$ cat src/rtl/uart_rx_cfg.sv
// UART receiver with configurable data width (5..9), parity (none/odd/even) and 1 or 2 stop bits.
// Optional build macro UART_RX_MAJORITY_EN: 2-of-3 vote around every sample point.
module uart_rx_cfg #(
    parameter int CLK_FREQ     = 125_000_000,
    parameter int BAUD_RATE    = 115_200,
    parameter int CLKS_PER_BIT = CLK_FREQ / BAUD_RATE,
    parameter int DATA_BITS    = 8,
    parameter int PARITY       = 0,
    parameter int STOP_BITS    = 1
) (
    input  logic                 iClk,
    input  logic                 iRst,
    input  logic                 iRxSerial,
    output logic [DATA_BITS-1:0] oRxData,
    output logic                 oRxValid,
    output logic                 oParityErr,
    output logic                 oFrameErr,
    output logic                 oBusy
);
    localparam int CW   = $clog2(CLKS_PER_BIT) + 1;
    localparam int HALF = CLKS_PER_BIT / 2;
`ifdef UART_RX_MAJORITY_EN
    localparam int OFS = 1;
`else
    localparam int OFS = 0;
`endif
    // With voting, each decision lands one count late and the next bit restarts at OFS,
    // so bit centres stay on the nominal grid.
    localparam logic [CW-1:0] START_PT  = CW'(HALF - 1 + OFS);
    localparam logic [CW-1:0] BIT_PT    = CW'(CLKS_PER_BIT - 1 + OFS);
    localparam logic [CW-1:0] CNT_RST   = CW'(OFS);
    localparam logic [3:0]    LAST_DATA = 4'(DATA_BITS - 1);
    localparam logic [3:0]    LAST_STOP = 4'(STOP_BITS - 1);
    localparam logic          ODD_PAR   = (PARITY == 1);

    typedef enum logic [2:0] {
        sIDLE, sSTART, sDATA, sPARITY, sSTOP, sDONE
    } state_t;

    state_t                 r_state;
    state_t                 w_state_nxt;
    logic                   w_tick;
    logic                   w_load;
    logic                   w_bit;
    logic                   r_sync1;
    logic                   r_sync2;
    logic [CW-1:0]          r_cnt;
    logic [3:0]             r_idx;
    logic [DATA_BITS-1:0]   r_shift;
    logic                   r_par;
    logic                   r_perr_acc;
    logic                   r_ferr_acc;
    logic                   r_armed;

    always_ff @(posedge iClk) begin
        if (iRst) begin
            r_sync1 <= 1'b1;
            r_sync2 <= 1'b1;
        end else begin
            r_sync1 <= iRxSerial;
            r_sync2 <= r_sync1;
        end
    end

`ifdef UART_RX_MAJORITY_EN
    logic r_hist1;
    logic r_hist2;

    always_ff @(posedge iClk) begin
        if (iRst) begin
            r_hist1 <= 1'b1;
            r_hist2 <= 1'b1;
        end else begin
            r_hist1 <= r_sync2;
            r_hist2 <= r_hist1;
        end
    end

    assign w_bit = (r_sync2 & r_hist1) | (r_sync2 & r_hist2) | (r_hist1 & r_hist2);
`else
    assign w_bit = r_sync2;
`endif

    always_ff @(posedge iClk) begin
        if (iRst) r_state <= sIDLE;
        else      r_state <= w_state_nxt;
    end

    always_comb begin
        w_state_nxt = r_state;
        w_tick      = 1'b0;
        w_load      = 1'b0;
        case (r_state)
            sIDLE: begin
                if (r_armed && !r_sync2) w_state_nxt = sSTART;
            end
            sSTART: begin
                if (r_cnt == START_PT) begin
                    w_tick      = 1'b1;
                    w_state_nxt = w_bit ? sIDLE : sDATA;
                end
            end
            sDATA: begin
                if (r_cnt == BIT_PT) begin
                    w_tick = 1'b1;
                    if (r_idx == LAST_DATA) w_state_nxt = (PARITY != 0) ? sPARITY : sSTOP;
                end
            end
            sPARITY: begin
                if (r_cnt == BIT_PT) begin
                    w_tick      = 1'b1;
                    w_state_nxt = sSTOP;
                end
            end
            sSTOP: begin
                // Leave at the last stop-bit centre so a start edge half a bit later is caught.
                if (r_cnt == BIT_PT) begin
                    w_tick = 1'b1;
                    if (r_idx == LAST_STOP) begin
                        w_load      = 1'b1;
                        w_state_nxt = sDONE;
                    end
                end
            end
            sDONE:   w_state_nxt = sIDLE;
            default: w_state_nxt = sIDLE;
        endcase
    end

    always_ff @(posedge iClk) begin
        if (iRst) begin
            r_cnt      <= '0;
            r_idx      <= '0;
            r_shift    <= '0;
            r_par      <= 1'b0;
            r_perr_acc <= 1'b0;
            r_ferr_acc <= 1'b0;
            r_armed    <= 1'b1;
            oRxData    <= '0;
            oRxValid   <= 1'b0;
            oParityErr <= 1'b0;
            oFrameErr  <= 1'b0;
            oBusy      <= 1'b0;
        end else begin
            oRxValid <= w_load;
            oBusy    <= (w_state_nxt != sIDLE);

            // A framing error disarms start detection until the line is seen high (break).
            if (w_load && (r_ferr_acc || !w_bit)) r_armed <= 1'b0;
            else if (r_sync2)                     r_armed <= 1'b1;

            if (w_load) begin
                oRxData    <= r_shift;
                oParityErr <= (PARITY != 0) && r_perr_acc;
                oFrameErr  <= r_ferr_acc | ~w_bit;
            end

            if (r_state == sIDLE) begin
                r_cnt      <= '0;
                r_idx      <= '0;
                r_par      <= 1'b0;
                r_perr_acc <= 1'b0;
                r_ferr_acc <= 1'b0;
            end else if (w_tick) begin
                r_cnt <= CNT_RST;
                case (r_state)
                    sSTART: r_idx <= '0;
                    sDATA: begin
                        r_shift <= {w_bit, r_shift[DATA_BITS-1:1]};
                        r_par   <= r_par ^ w_bit;
                        r_idx   <= (r_idx == LAST_DATA) ? 4'd0 : r_idx + 4'd1;
                    end
                    sPARITY: r_perr_acc <= r_par ^ w_bit ^ ODD_PAR;
                    sSTOP: begin
                        r_ferr_acc <= r_ferr_acc | ~w_bit;
                        r_idx      <= r_idx + 4'd1;
                    end
                    default: r_idx <= r_idx;
                endcase
            end else begin
                r_cnt <= r_cnt + 1'b1;
            end
        end
    end
endmodule
$ cat config.mk
export PLATFORM = asap7
export DESIGN_NAME = uart_rx_cfg
export DESIGN_NICKNAME = d
export VERILOG_FILES = /design/src/rtl/uart_rx_cfg.sv
export SDC_FILE = /design/constraint.sdc
export NUM_CORES = 1
export LEC_CHECK = 0
export ABC_AREA = 1
export ABC_CLOCK_PERIOD_IN_PS = 305
export BUFFER_PORTS_ARGS = -buffer_cell BUFx2_ASAP7_75t_R
export CAP_MARGIN = 20
export CORE_ASPECT_RATIO = 0.7
export CORE_MARGIN = 3
export CORE_UTILIZATION = 29
export CORNER = BC
export CTS_BUF_LIST = BUFx8_ASAP7_75t_R BUFx16f_ASAP7_75t_R
export DETAILED_ROUTE_END_ITERATION = 12
export PLACE_DENSITY = 0.43
export SLEW_MARGIN = 30
export SYNTH_ARGS = -nofsm -noshare
export SYNTH_HDL_FRONTEND = slang
export SYNTH_SLANG_ARGS = --single-unit
$ cat constraint.sdc
# times in ps, capacitances in fF
create_clock -name iClk -period 305 [get_ports iClk]
set_clock_uncertainty 20 [all_clocks]
set_input_delay 0 -clock iClk [delete_from_list [all_inputs] [get_ports iClk]]
set_output_delay 0 -clock iClk [all_outputs]
set_load 1 [all_outputs]
Yosys cells after proc, flatten, opt, wreduce, memory -nomap -nowiden
Index checks and enable logic that the tools add are counted.
- input bits: 3
- output and inout port bits: 12
- register bits: 42
- word-level logic and storage cells: 58
- muxes and demuxes: 19
- equal/unequal tests: 7
- $add $sub $neg: 2
- reductions and logical operators: 15
- bitwise gates (word level): 3
- operator list (kind ; number):
    two-way mux 3 bit ; 7
    one-hot mux 3 bit (5 select lines) ; 1
    adder 12 x 1 -> 12 bit (second input constant) ; 1
    == test 12 x 10 -> 1 bit (second input constant) ; 1
    == test 12 x 11 -> 1 bit (second input constant) ; 1
    one-hot mux 4 bit (3 select lines) ; 1
    two-way mux 1 bit ; 7
    == test 3 x 2 -> 1 bit (second input constant) ; 2
    nonzero test 3 bit ; 2
    OR reduction 3 bit ; 2
    adder 4 x 1 -> 4 bit (second input constant) ; 1
    == test 4 x 3 -> 1 bit (second input constant) ; 1
    zero test 4 bit ; 1
    two-way mux 4 bit ; 1
    AND reduction 2 bit ; 2
    == test 3 x 1 -> 1 bit (second input constant) ; 1
    == test 3 bit (second input constant) ; 1
    zero test 3 bit ; 1
    AND reduction 3 bit ; 1
    logical AND 1 bit ; 2
    two-way mux 2 bit ; 1
    NOT 1 bit ; 2
    one-hot mux 1 bit (2 select lines) ; 1
    nonzero test 2 bit ; 1
    4 further kinds ; 4

Logic depth before layout (Yosys ltp)
Gate-level depths: netlist of the first run.
- word-level depth: 6
- gate-level depth with buffers: 10
- mapped depth without buffers: 10

Least setup slack after synthesis of the first run
No wires, ideal clock.
- path type: flip-flop to flip-flop
- start point: register r_cnt[4]
- end point: register r_cnt[10]
- library setup time: 15.0 ps
- data arrival time: 181.9 ps
- clock period less this slack: 216.9 ps
- data required time: 270.0 ps
- stages on the path, launching flop included: 9
- path buffers: 1
- slack: 88.1 ps
- path through: DFFHQNx1 NOR2x2 NAND2x1 NOR3x2 NAND2x2 NAND2x2 NOR2x2 BUFx6f OA21x2
- longest elaborated chain between the ends: 4
- elaborated cells on any way between the ends: 7
- classes of those cells: 1 x add/sub; 2 x eq/ne; 3 x mux; 1 x reduce/logical
- RTL lines (item ; line ; RTL):
    from (decl) ; 47 ; logic [CW-1:0] r_cnt;
    from (signal assigned) ; 181 ; r_cnt <= r_cnt + 1'b1;
    == test 12 x 10 -> 1 bit or == test 12 x 11 -> 1 bit (tied branches) ; -- ;
    two-way mux 1 bit (on tied branches) ; -- ;
    one-hot mux 1 bit (2 select lines) ; 93 ; case (r_state)
    OR reduction 3 bit (no line) ; -- ;
Parallel ways exist; a longest one is shown, timed or not.
A chain may end at the register's enable or synchronous reset.

Worst setup path in the final report of the first run
- start point: register r_cnt[4]
- end point: register r_shift[0]
- longest elaborated chain between the ends: 4
- elaborated cells on any way between the ends: 6
- classes of those cells: 2 x eq/ne; 3 x mux; 1 x reduce/logical
- RTL lines (item ; line ; RTL):
    == test 12 x 10 -> 1 bit or == test 12 x 11 -> 1 bit (tied branches) ; -- ;
    two-way mux 1 bit (on tied branches) ; -- ;
    one-hot mux 1 bit (2 select lines) (*) ; 93 ;
    AND reduction 3 bit (no line) (*) ; -- ;
    to (signal assigned) ; 169 ; r_shift <= {w_bit, r_shift[DATA_BITS-1:1]};
    to (decl) ; 49 ; logic [DATA_BITS-1:0] r_shift;
Every way passes the cells marked *; elsewhere a longest branch is shown, timed or not.

==> impl_results.md, run 1 <==
- Routed vias/inst: 5.34
- Post-layout nets: 315
- Number of remaining DRC errors: 0
- Die area: 305 sq um
- Initial core utilization: 0.303
- Max cap viols: 0
- CTS Root Cell: BUFx8
- Worst Max-Slew Pin Slew: 100 ps
- Post-CTS setup buffer count: 0
- Boundary Pins: 15
- Arr. time, crit path: 247 ps
- Slew Limit Fails: 0
- Post-layout util: 0.331
- LEAKAGE: 0.0255 uW
- Highest clock rate: 4.21 GHz
- Gr busiest metal: M2
- Post-DP HPWL: 486 microns
- Synth Instances: 294
- PostCTS Resize Cnt: 0
- Crit path cell chain: NOR2x2, NAND2x2, NOR2x2, NAND2x2, NOR2x2, OAI21x1, OAI21x1, NOR2x2
- GR Util M3: 0.0379
- Syn_nets: 297
- First-pass GRT wire length: 1010 microns
- Grt ovf: 0
- Crit path max fanout: 16
- Clk Latency, worst-skew pair: 38 ps
- WP data required: 315 ps
- WL per Instance: 1.63 microns
- CTS sink count: 42
- VDD IR max: 3.84 mV
- Htree depth: 2
- Reg clk slew, reported paths: 13 ps
- M2 usage: 0.0739
- Slew HR: 0.687
- Combinational Power Share: 0.050
- FF+latch count, synth: 42
- Flop pwr share: 0.501
- Switching pwr: 95.5 uW
- IO Port Bufs: 13
- Setup TNS: 0 ps
- Unrepaired setup endpoints after global routing: no
- Post-Layout Cell Count: 381
- Final RePlAce weighted congestion: 0.526
- Power per standard cell area: 10200 mW/mm^2
- DRT iter0 DRCs: 33
- Library cells used by synthesis: 27
- Layout overhead on the synthesized area: 9.37%
- Final Hold Viols: 0
- CP dominant cell by count: NOR2x2
- DRT Pass-1 Iters: 3
- Clock power frac: 0.449
- Clock buffer depth: 2
- Vias in the first global route: 1951
- Die X: 19.6 microns
- Hold WC Path Type: in -> reg
- Synthesized cell area: 37.6 sq um
- Share of layout cells above drive strength 1: 0.367
- Global Route Usage Sum: 0.0262
- Syn Area/Cell: 0.128 sq um
- Sequential element share of the synthesized area: 0.325
- CP max-delay cell: DFFHQNx1
- Row count: 34
- Count of warnings emitted by yosys: 1
- M4 Use GR: 0.00836
- Placed insts: 364
- CP startpoint kind: register
- Die height: 15.5 microns
- Num CTS Buffers: 5
- Hold buffers post-CTS: 9
- Switch share: 0.228
- Final setup viols: 0
- Crit path kind: reg -> reg
- Drt total wl: 622 microns
- Crit share post-route: 0.779
- Via count: 2034
- CTS tree: built
- Status: finished, final reports clean
- Slowest stage delay, CP: 58 ps
- Crit end category: register
- Post-route antenna net violation count: 0
- Core ar.: 124 sq um
- Int Pwr: 324 uW
- # diodes: 0
- Final Critical Period: 238 ps
- Largest net degree at the start of global routing: 17
-- kinds of logic (layout without fill, tap and decap cells) --
kind of cell           after synthesis  count (layout)  share of synthesized area
AO/OA/AOI/OAI                       47              47                      0.140
buffers and inverters               60              79                     0.0984
XOR/XNOR                             9               9                     0.0383
flip-flops                          42              42                      0.325
other                                1               1                    0.00116
AND/OR/NAND/NOR                    135             135                      0.397
-- flip-flops by register name, indices dropped and copies added (netlist names), 3 cells and up --
signal	flops
r_shift	8
r_state	3
r_idx	4
r_cnt	12
oRxData	8
-- power by group through the flow --
stage / Sequential [uW] / Combinational (uW) / Clock, uW
6_report: 210 / 20.9 / 188
5_1_grt: 210 / 22.3 / 201
4_1_cts: 210 / 21.2 / 195
3_5_place_dp: 217 / 18.8 / 0
3_3_place_gp: 217 / 18.8 / 0
2_1_floorplan: 217 / 17.0 / 0
-- cell type report --
cell class / instances / area [sq um]
tie cells: 1 / 0.0437
inverters: 48 / 2.20
flip-flops and latches: 42 / 12.2
well taps: 68 / 1.98
clock inverters: 2 / 0.160
fillers: 596 / 83.3
multi-input cells: 191 / 21.7
repair buffers: 23 / 1.69
clock buffers: 6 / 1.20
-- critical path: cells and delay by family, from the launching register on --
kind,cells,cell delay [ps]
and+or+nand+nor,6,80
AOI/OAI and AO/OA,2,66
DFF,1,58
-- synthesized netlist by cell type --
cell	number	area [sq um]
AOI21x1	17	1.98
NAND2x1	37	3.24
TIELOx1	1	0.0437
AO21x1	2	0.175
XNOR2x2	1	0.160
BUFx2	3	0.219
DFFHQNx1	42	12.2
NOR2x1	25	2.19
NOR2x2	16	2.33
OR2x2	2	0.175
AND4x1	2	0.204
NAND3x2	1	0.292
INVx1	41	1.79
INVx2	7	0.408
AND2x4	12	1.75
XOR2x2	8	1.28
AND2x2	17	1.49
OAI21x1	16	1.87
AO22x1	1	0.131
BUFx4f	1	0.117
NAND2x2	8	1.17
BUFx6f	8	1.17
AND3x1	6	0.525
NOR3x1	7	1.12
OA21x2	11	1.12
NAND3x1	1	0.160
NOR3x2	1	0.292
-- per-stage QoR --
step	hold WS, ps	instance area (sq um)	power [uW]	worst slack, ps
floorplan	-15.4	37.6	234	88.1
global placement	-3.66	39.2	236	63.8
detailed placement	-3.60	39.2	236	63.4
CTS	2.09	41.2	426	67.7
global route	3.37	41.2	433	54.2
finish	3.94	41.2	419	67.5
-- layout by cell type, fill, tap and decap left out, types with 2 or more instances in the layout --
master / count
DFFHQNx1: 42
NAND2x2: 8
BUFx8: 5
AOI21x1: 17
OR2x2: 2
INVx2: 8
NOR2x1: 25
NOR3x1: 7
OAI21x1: 16
INVx1: 41
AND2x4: 12
AND3x1: 6
AND2x2: 17
OA21x2: 11
AO21x1: 2
AND4x1: 2
NAND2x1: 37
BUFx2: 22
XOR2x2: 8
NOR2x2: 16
-- layer usage --
layer / part of all wire / routed length [microns]
M2: 0.56 / 348
M3: 0.38 / 234
M4: 0.039 / 24
M5: 0.023 / 14
M6: 0 / 0
M7: 0 / 0
-- path summary, 6_finish.rpt --
check                                 end  cells after the start  slack [ps]                 from
setup / recovery  r_shift[0]$_SDFFE_PP0P_                      8          67  r_cnt[4]$_SDFF_PP0_
setup reg to reg  r_shift[0]$_SDFFE_PP0P_                      8          67  r_cnt[4]$_SDFF_PP0_
hold / removal         r_sync1$_SDFF_PP1_                      6           4            iRxSerial
hold reg to reg        r_sync2$_SDFF_PP1_                      1          11   r_sync1$_SDFF_PP1_
Note: power is estimated with default switching activity, not from simulation.
==> inputs of run 2 (changes only) <==
- ABC_CLOCK_PERIOD_IN_PS: 305 -> 230
- clock period: 305 -> 230 ps (I/O delays scaled with it)
==> run 2 against run 1 <==
Compared with the run above: utilization increased by 1.1 points; design area increased by 3.4%; critical endpoint is now r_cnt[11]$_SDFF_PP0_; cell count up 3.9%.
==> impl_results.md, run 2 (synthesized netlist as in run 1, its figures left out) <==
- Status: finished, final reports clean
- Unrepaired setup endpoints after global routing: no
- Boundary Pins: 15 (unchanged)
- LEAKAGE: 0.0278 uW (+9.1%)
- Max cap viols: 0 (unchanged)
- Clock buffer depth: 2 (unchanged)
- Die height: 15.5 microns (unchanged)
- Most frequent cells in the layout: 42 x INVx1, 41 x DFFHQNx1, 37 x NAND2x1, 25 x NOR2x1, 22 x BUFx2
- Initial core utilization: 0.303 (unchanged)
- Num CTS Buffers: 5 (unchanged)
- Arr. time, crit path: 228 ps (-19 ps)
- Post-route antenna net violation count: 0 (unchanged)
- Largest register FFs: 12 (unchanged)
- Combinational Power Share: 0.051 (about the same)
- Final RePlAce weighted congestion: 0.512 (-2.5%)
- WL per Instance: 1.58 microns (-3.3%)
- Final Critical Period: 219 ps (-18.8 ps)
- Htree depth: 2 (unchanged)
- Most common cell after layout, fill and taps aside: INVx1
- # diodes: 0 (unchanged)
- Slew HR: 0.825 (+0.139)
- Hold WC Path Type: in -> reg
- CTS sink count: 42 (unchanged)
- Post-layout nets: 330 (+4.8%)
- Switch share: 0.219 (-0.00865)
- Setup TNS: 0 ps (unchanged)
- DRT iter0 DRCs: 20 (-39%)
- DR WL M4: 23 microns (-4.2%)
- Flop pwr share: 0.508 (+0.007)
- Global Route Usage Sum: 0.0262 (-0.0000284)
- Largest net degree at the start of global routing: 15 (-2)
- Reg clk slew, reported paths: 14 ps (about the same)
- IO Port Bufs: 13 (unchanged)
- Post-CTS setup buffer count: 0 (unchanged)
- VDD IR max: 3.02 mV (-21%)
- Slew Limit Fails: 0 (unchanged)
- Core ar.: 124 sq um (unchanged)
- Final setup viols: 0 (unchanged)
- Number of remaining DRC errors: 0 (unchanged)
- Routed vias/inst: 5.33 (-0.24%)
- Die X: 19.6 microns (unchanged)
- Crit path kind: reg -> reg
- Share of layout cells above drive strength 1: 0.396 (+0.0289)
- CTS tree: built
- Die area: 305 sq um (unchanged)
- Grt ovf: 0 (unchanged)
- Largest reg by FF count: r_cnt
- CTS Root Cell: BUFx8
- Drt total wl: 625 microns (+0.48%)
- Via count: 2109 (+3.7%)
- WP data required: 240 ps (-75 ps)
- Crit end category: register
- Power per standard cell area: 12900 mW/mm^2 (+27%)
- Worst Max-Slew Pin Slew: 55.9 ps (-44.4 ps)
- Int Pwr: 428 uW (+32%)
- Final Hold Viols: 0 (unchanged)
- Switching pwr: 120 uW (+26%)
- DRT Pass-1 Iters: 2 (-1)
- Clock power frac: 0.441 (-0.008)
- First-pass GRT wire length: 1020 microns (+0.99%)
- DRT M2 WL: 348 microns (unchanged)
- Layout overhead on the synthesized area: 13.1%
- Vias in the first global route: 2044 (+4.8%)
- Crit path max fanout: 12 (-4)
- Post-DP HPWL: 498 microns (+2.6%)
- CP startpoint kind: register
- Crit share post-route: 0.951 (+0.172)
- Highest clock rate: 4.57 GHz (+8.6%)
- Dpl cell area: 40.6 sq um (+3.6%)
- M3 wire length: 240 microns (+2.6%)
- Post-route cell area: 42.6 sq um (+3.4%)
- Clk Latency, worst-skew pair: 37 ps (about the same)
- Biggest regs: r_cnt: 12 flops, oRxData: 8 flops, r_shift: 8 flops
- Number of fill cells: 609 (+2.2%)
- Row count: 34 (unchanged)
-- run 2: cell types whose count changed in the layout (fill, tap and decap cells not counted), sizes merged --
cell,before,now
BUF,29,44
-- run 2: path summary, 6_finish.rpt --
check        depth (start not counted)  slack [ps]             startpoint                    to
max                                 10          11  r_state[0]$_SDFF_PP0_  r_cnt[11]$_SDFF_PP0_
min reg2reg                          1          11     r_sync1$_SDFF_PP1_    r_sync2$_SDFF_PP1_
max reg2reg                         10          11  r_state[0]$_SDFF_PP0_  r_cnt[11]$_SDFF_PP0_
min                                  6           3              iRxSerial    r_sync1$_SDFF_PP1_
-- run 2: power by group through the flow --
stage	clock, uW	sequential, uW	combinational (uW)
floorplan	0	288	22.5
global placement	0	288	25.5
detailed placement	0	288	25.7
CTS	248	279	28.8
global route	256	279	30.1
finish	242	279	28.2
-- run 2: repair_timing --
item,in CTS,in global routing
endpoints found under the setup margin,0,1
endpoints found under the hold margin,14,0
hold buffers,9,0
resized for setup,0,1
-- run 2: stage by stage --
stage                     total power (uW)  std cells  utilization  hold WS, ps  worst slack, ps
after CTS                              555        396        0.342         2.32             10.0
after global routing                   565        396        0.342         1.83           0.0170
after detailed placement               313        379        0.326        -3.78             4.17
after global placement                 313        379        0.326        -3.72             4.64
after floorplan                        310        294            -        -15.4             13.1
final                                  549        396        0.342         3.50             11.3
-- run 2: cell type report --
class                   instances  area, sq um  share of cell area
clock buffers                   6         1.20              0.0281
clock inverters                 2        0.117             0.00274
inverters                      48         2.20              0.0517
multi-input cells             191         21.7               0.509
flip-flops and latches         42         12.3               0.288
well taps                      68         1.98              0.0466
tie cells                       1       0.0437             0.00103
repair buffers                 38         3.12              0.0733
-- run 2: critical path, stage by stage, from the launching register on --
cell and delay (ps):
DFFHQNx1 52, INVx2 8, NAND2x1 12, NOR2x1 18, INVx1 19, NAND2x2 9
NAND2x2 13, NAND2x2 10, NOR2x2 26, INVx1 12, NOR2x1 9
-- run 2: per-layer routing --
metal,global-route usage,share of wire,vias up
M5,0.00898,0.021,0
M4,0.00848,0.037,14
M3,0.0399,0.38,35
M7,0,0,-
M2,0.0709,0.56,1109
M1,-,-,951
M6,0,0,0
==> inputs of run 3 (changes only) <==
- ABC_CLOCK_PERIOD_IN_PS: 230 -> 239
- CTS_CLUSTER_SIZE: unset -> 16
- clock period: 230 -> 239 ps (I/O delays scaled with it)
==> run 3 against run 2 <==
Compared with the run above: via count is 1.9% higher; critical path depth is 2 lower; sequential power is 4% lower; worst setup slack better by 9.2 ps; global-route usage hardly changed; first-iteration DRC count is 5.0% lower; combinational power is 5% lower; wire length is 1.3% higher; die area stayed put.
==> impl_results.md, run 3 (synthesized netlist as in run 1, its figures left out) <==
- Arr. time, crit path: 228 ps (about the same)
- Crit share post-route: 0.914 (-0.0366)
- DRT Pass-1 Iters: 2 (unchanged)
- Unrepaired setup endpoints after global routing: no
- CP startpoint kind: register
- Crit path max fanout: 12 (unchanged)
- Hold WC Path Type: in -> reg
- Crit path kind: reg -> reg
- Post-layout nets: 328 (-0.61%)
- Clk Latency, worst-skew pair: 38 ps (about the same)
- WL per Instance: 1.61 microns (+1.8%)
- Number of fill cells: 615 (+0.99%)
- First-pass GRT wire length: 1020 microns (+0.20%)
- Die area: 305 sq um (unchanged)
- Row count: 34 (unchanged)
- Share of layout cells above drive strength 1: 0.390 (-0.00677)
- Worst Max-Slew Pin Slew: 49.2 ps (-6.69 ps)
- Final setup viols: 0 (unchanged)
- Post-route antenna net violation count: 0 (unchanged)
- Post-DP HPWL: 512 microns (+2.7%)
- Biggest regs: r_cnt: 12 flops, oRxData: 8 flops, r_shift: 8 flops
- Via count: 2149 (+1.9%)
- PostCTS Resize Cnt: 0 (unchanged)
- Final Critical Period: 218 ps (-0.196 ps)
- Reg clk slew, reported paths: 14 ps (about the same)
- Setup TNS: 0 ps (unchanged)
- CTS sink count: 42 (unchanged)
- Post-Layout Cell Count: 394 (-0.51%)
- Clock buffer depth: 2 (unchanged)
- Layout overhead on the synthesized area: 12.5%
- Grt ovf: 0 (unchanged)
- Largest net degree at the start of global routing: 17 (+2)
- Largest reg by FF count: r_cnt
- Initial core utilization: 0.303 (unchanged)
- LEAKAGE: 0.0275 uW (-1.2%)
- Vias in the first global route: 2032 (-0.59%)
- Htree depth: 2 (unchanged)
- Crit end category: register
- Highest clock rate: 4.58 GHz (about the same)
- Placed insts: 379 (unchanged)
- Boundary Pins: 15 (unchanged)
- DRT iter0 DRCs: 19 (-5.0%)
- # diodes: 0 (unchanged)
- Number of remaining DRC errors: 0 (unchanged)
- Core ar.: 124 sq um (unchanged)
- CTS tree: built
- Total Power: 530 uW (-3.4%)
- Slew HR: 0.846 (+0.0209)
- Global Route Usage Sum: 0.0263 (+0.000142)
- Die X: 19.6 microns (unchanged)
- Power per standard cell area: 12500 mW/mm^2 (-2.9%)
- CTS Root Cell: BUFx8
- Status: finished, final reports clean
- Final Hold Viols: 0 (unchanged)
- Final RePlAce weighted congestion: 0.509 (-0.66%)
- Largest register FFs: 12 (unchanged)
- IO Port Bufs: 13 (unchanged)
- Slew Limit Fails: 0 (unchanged)
- Max cap viols: 0 (unchanged)
- Most frequent cells in the layout: 42 x INVx1, 42 x DFFHQNx1, 37 x NAND2x1, 25 x NOR2x1, 20 x BUFx2
- Routed vias/inst: 5.45 (+2.4%)
- WP data required: 249 ps (+9 ps)
- Drt total wl: 633 microns (+1.3%)
- Num CTS Buffers: 5 (unchanged)
- VDD IR max: 3.88 mV (+29%)
- Die height: 15.5 microns (unchanged)
==> run 3: cell types whose count changed in the layout (fill, tap and decap cells not counted), sizes merged <==
cell	before	now
BUF	44	42
==> run 3: critical path, cell delays in order, from the launching register on <==
cell and delay (ps):
DFFHQNx1 51, NAND2x1 22, NOR2x2 18, NOR2x2 19
NAND2x2 9, NAND2x2 13, NAND2x2 10, NOR2x2 25
OA21x2 21
==> run 3: worst paths after layout <==
kind | from | slack [ps] | cells after the start | to
setup reg to reg | r_state[0]$_SDFF_PP0_ | 21 | 8 | r_cnt[10]$_SDFF_PP0_
hold / removal | iRst | 2 | 7 | r_idx[3]$_SDFFE_PP0P_
hold reg to reg | r_sync1$_SDFF_PP1_ | 12 | 1 | r_sync2$_SDFF_PP1_
setup / recovery | r_state[0]$_SDFF_PP0_ | 21 | 8 | r_cnt[10]$_SDFF_PP0_
==> run 3: area by class of cell <==
cell class	count	area, sq um	area share
tap	68	1.98	0.0468
clock buffer	6	1.20	0.0282
inverter	48	2.20	0.0520
timing repair buffer	36	2.92	0.0688
clock inverter	2	0.117	0.00275
sequential	42	12.2	0.289
tie	1	0.0437	0.00103
multi-input combinational	191	21.7	0.511
==> run 3: what timing repair did <==
action,in CTS,in global routing
hold endpoints to repair,28,0
hold buffers,7,0
setup buffers,0,0
==> run 3: where the power goes <==
| group | total, uW | leakage (uW) | switching [uW] | internal [uW] |
|---|---|---|---|---|
| logic | 26.9 | 0.0195 | 16.9 | 9.96 |
| registers | 268 | 0.00683 | 1.67 | 266 |
| clock network | 235 | 0.00115 | 99.5 | 136 |
==> run 3: through the flow <==
step / setup slack, ps / area [sq um] / hold slack (ps) / util
after floorplan: 22.1 / 37.6 / -15.4 / -
after global placement: 12.7 / 40.5 / -3.77 / 0.326
after detailed placement: 13.9 / 40.5 / -3.58 / 0.326
after CTS: 19.0 / 42.4 / 0.214 / 0.340
after global routing: 9.77 / 42.4 / 2.31 / 0.340
final: 20.5 / 42.4 / 1.53 / 0.340
==> run 3: per-layer routing <==
metal	GRT usage	wire length, microns
M7	0	0
M6	0	0
M5	0.00742	12
M4	0.00861	24
M3	0.0413	249
M2	0.0714	346
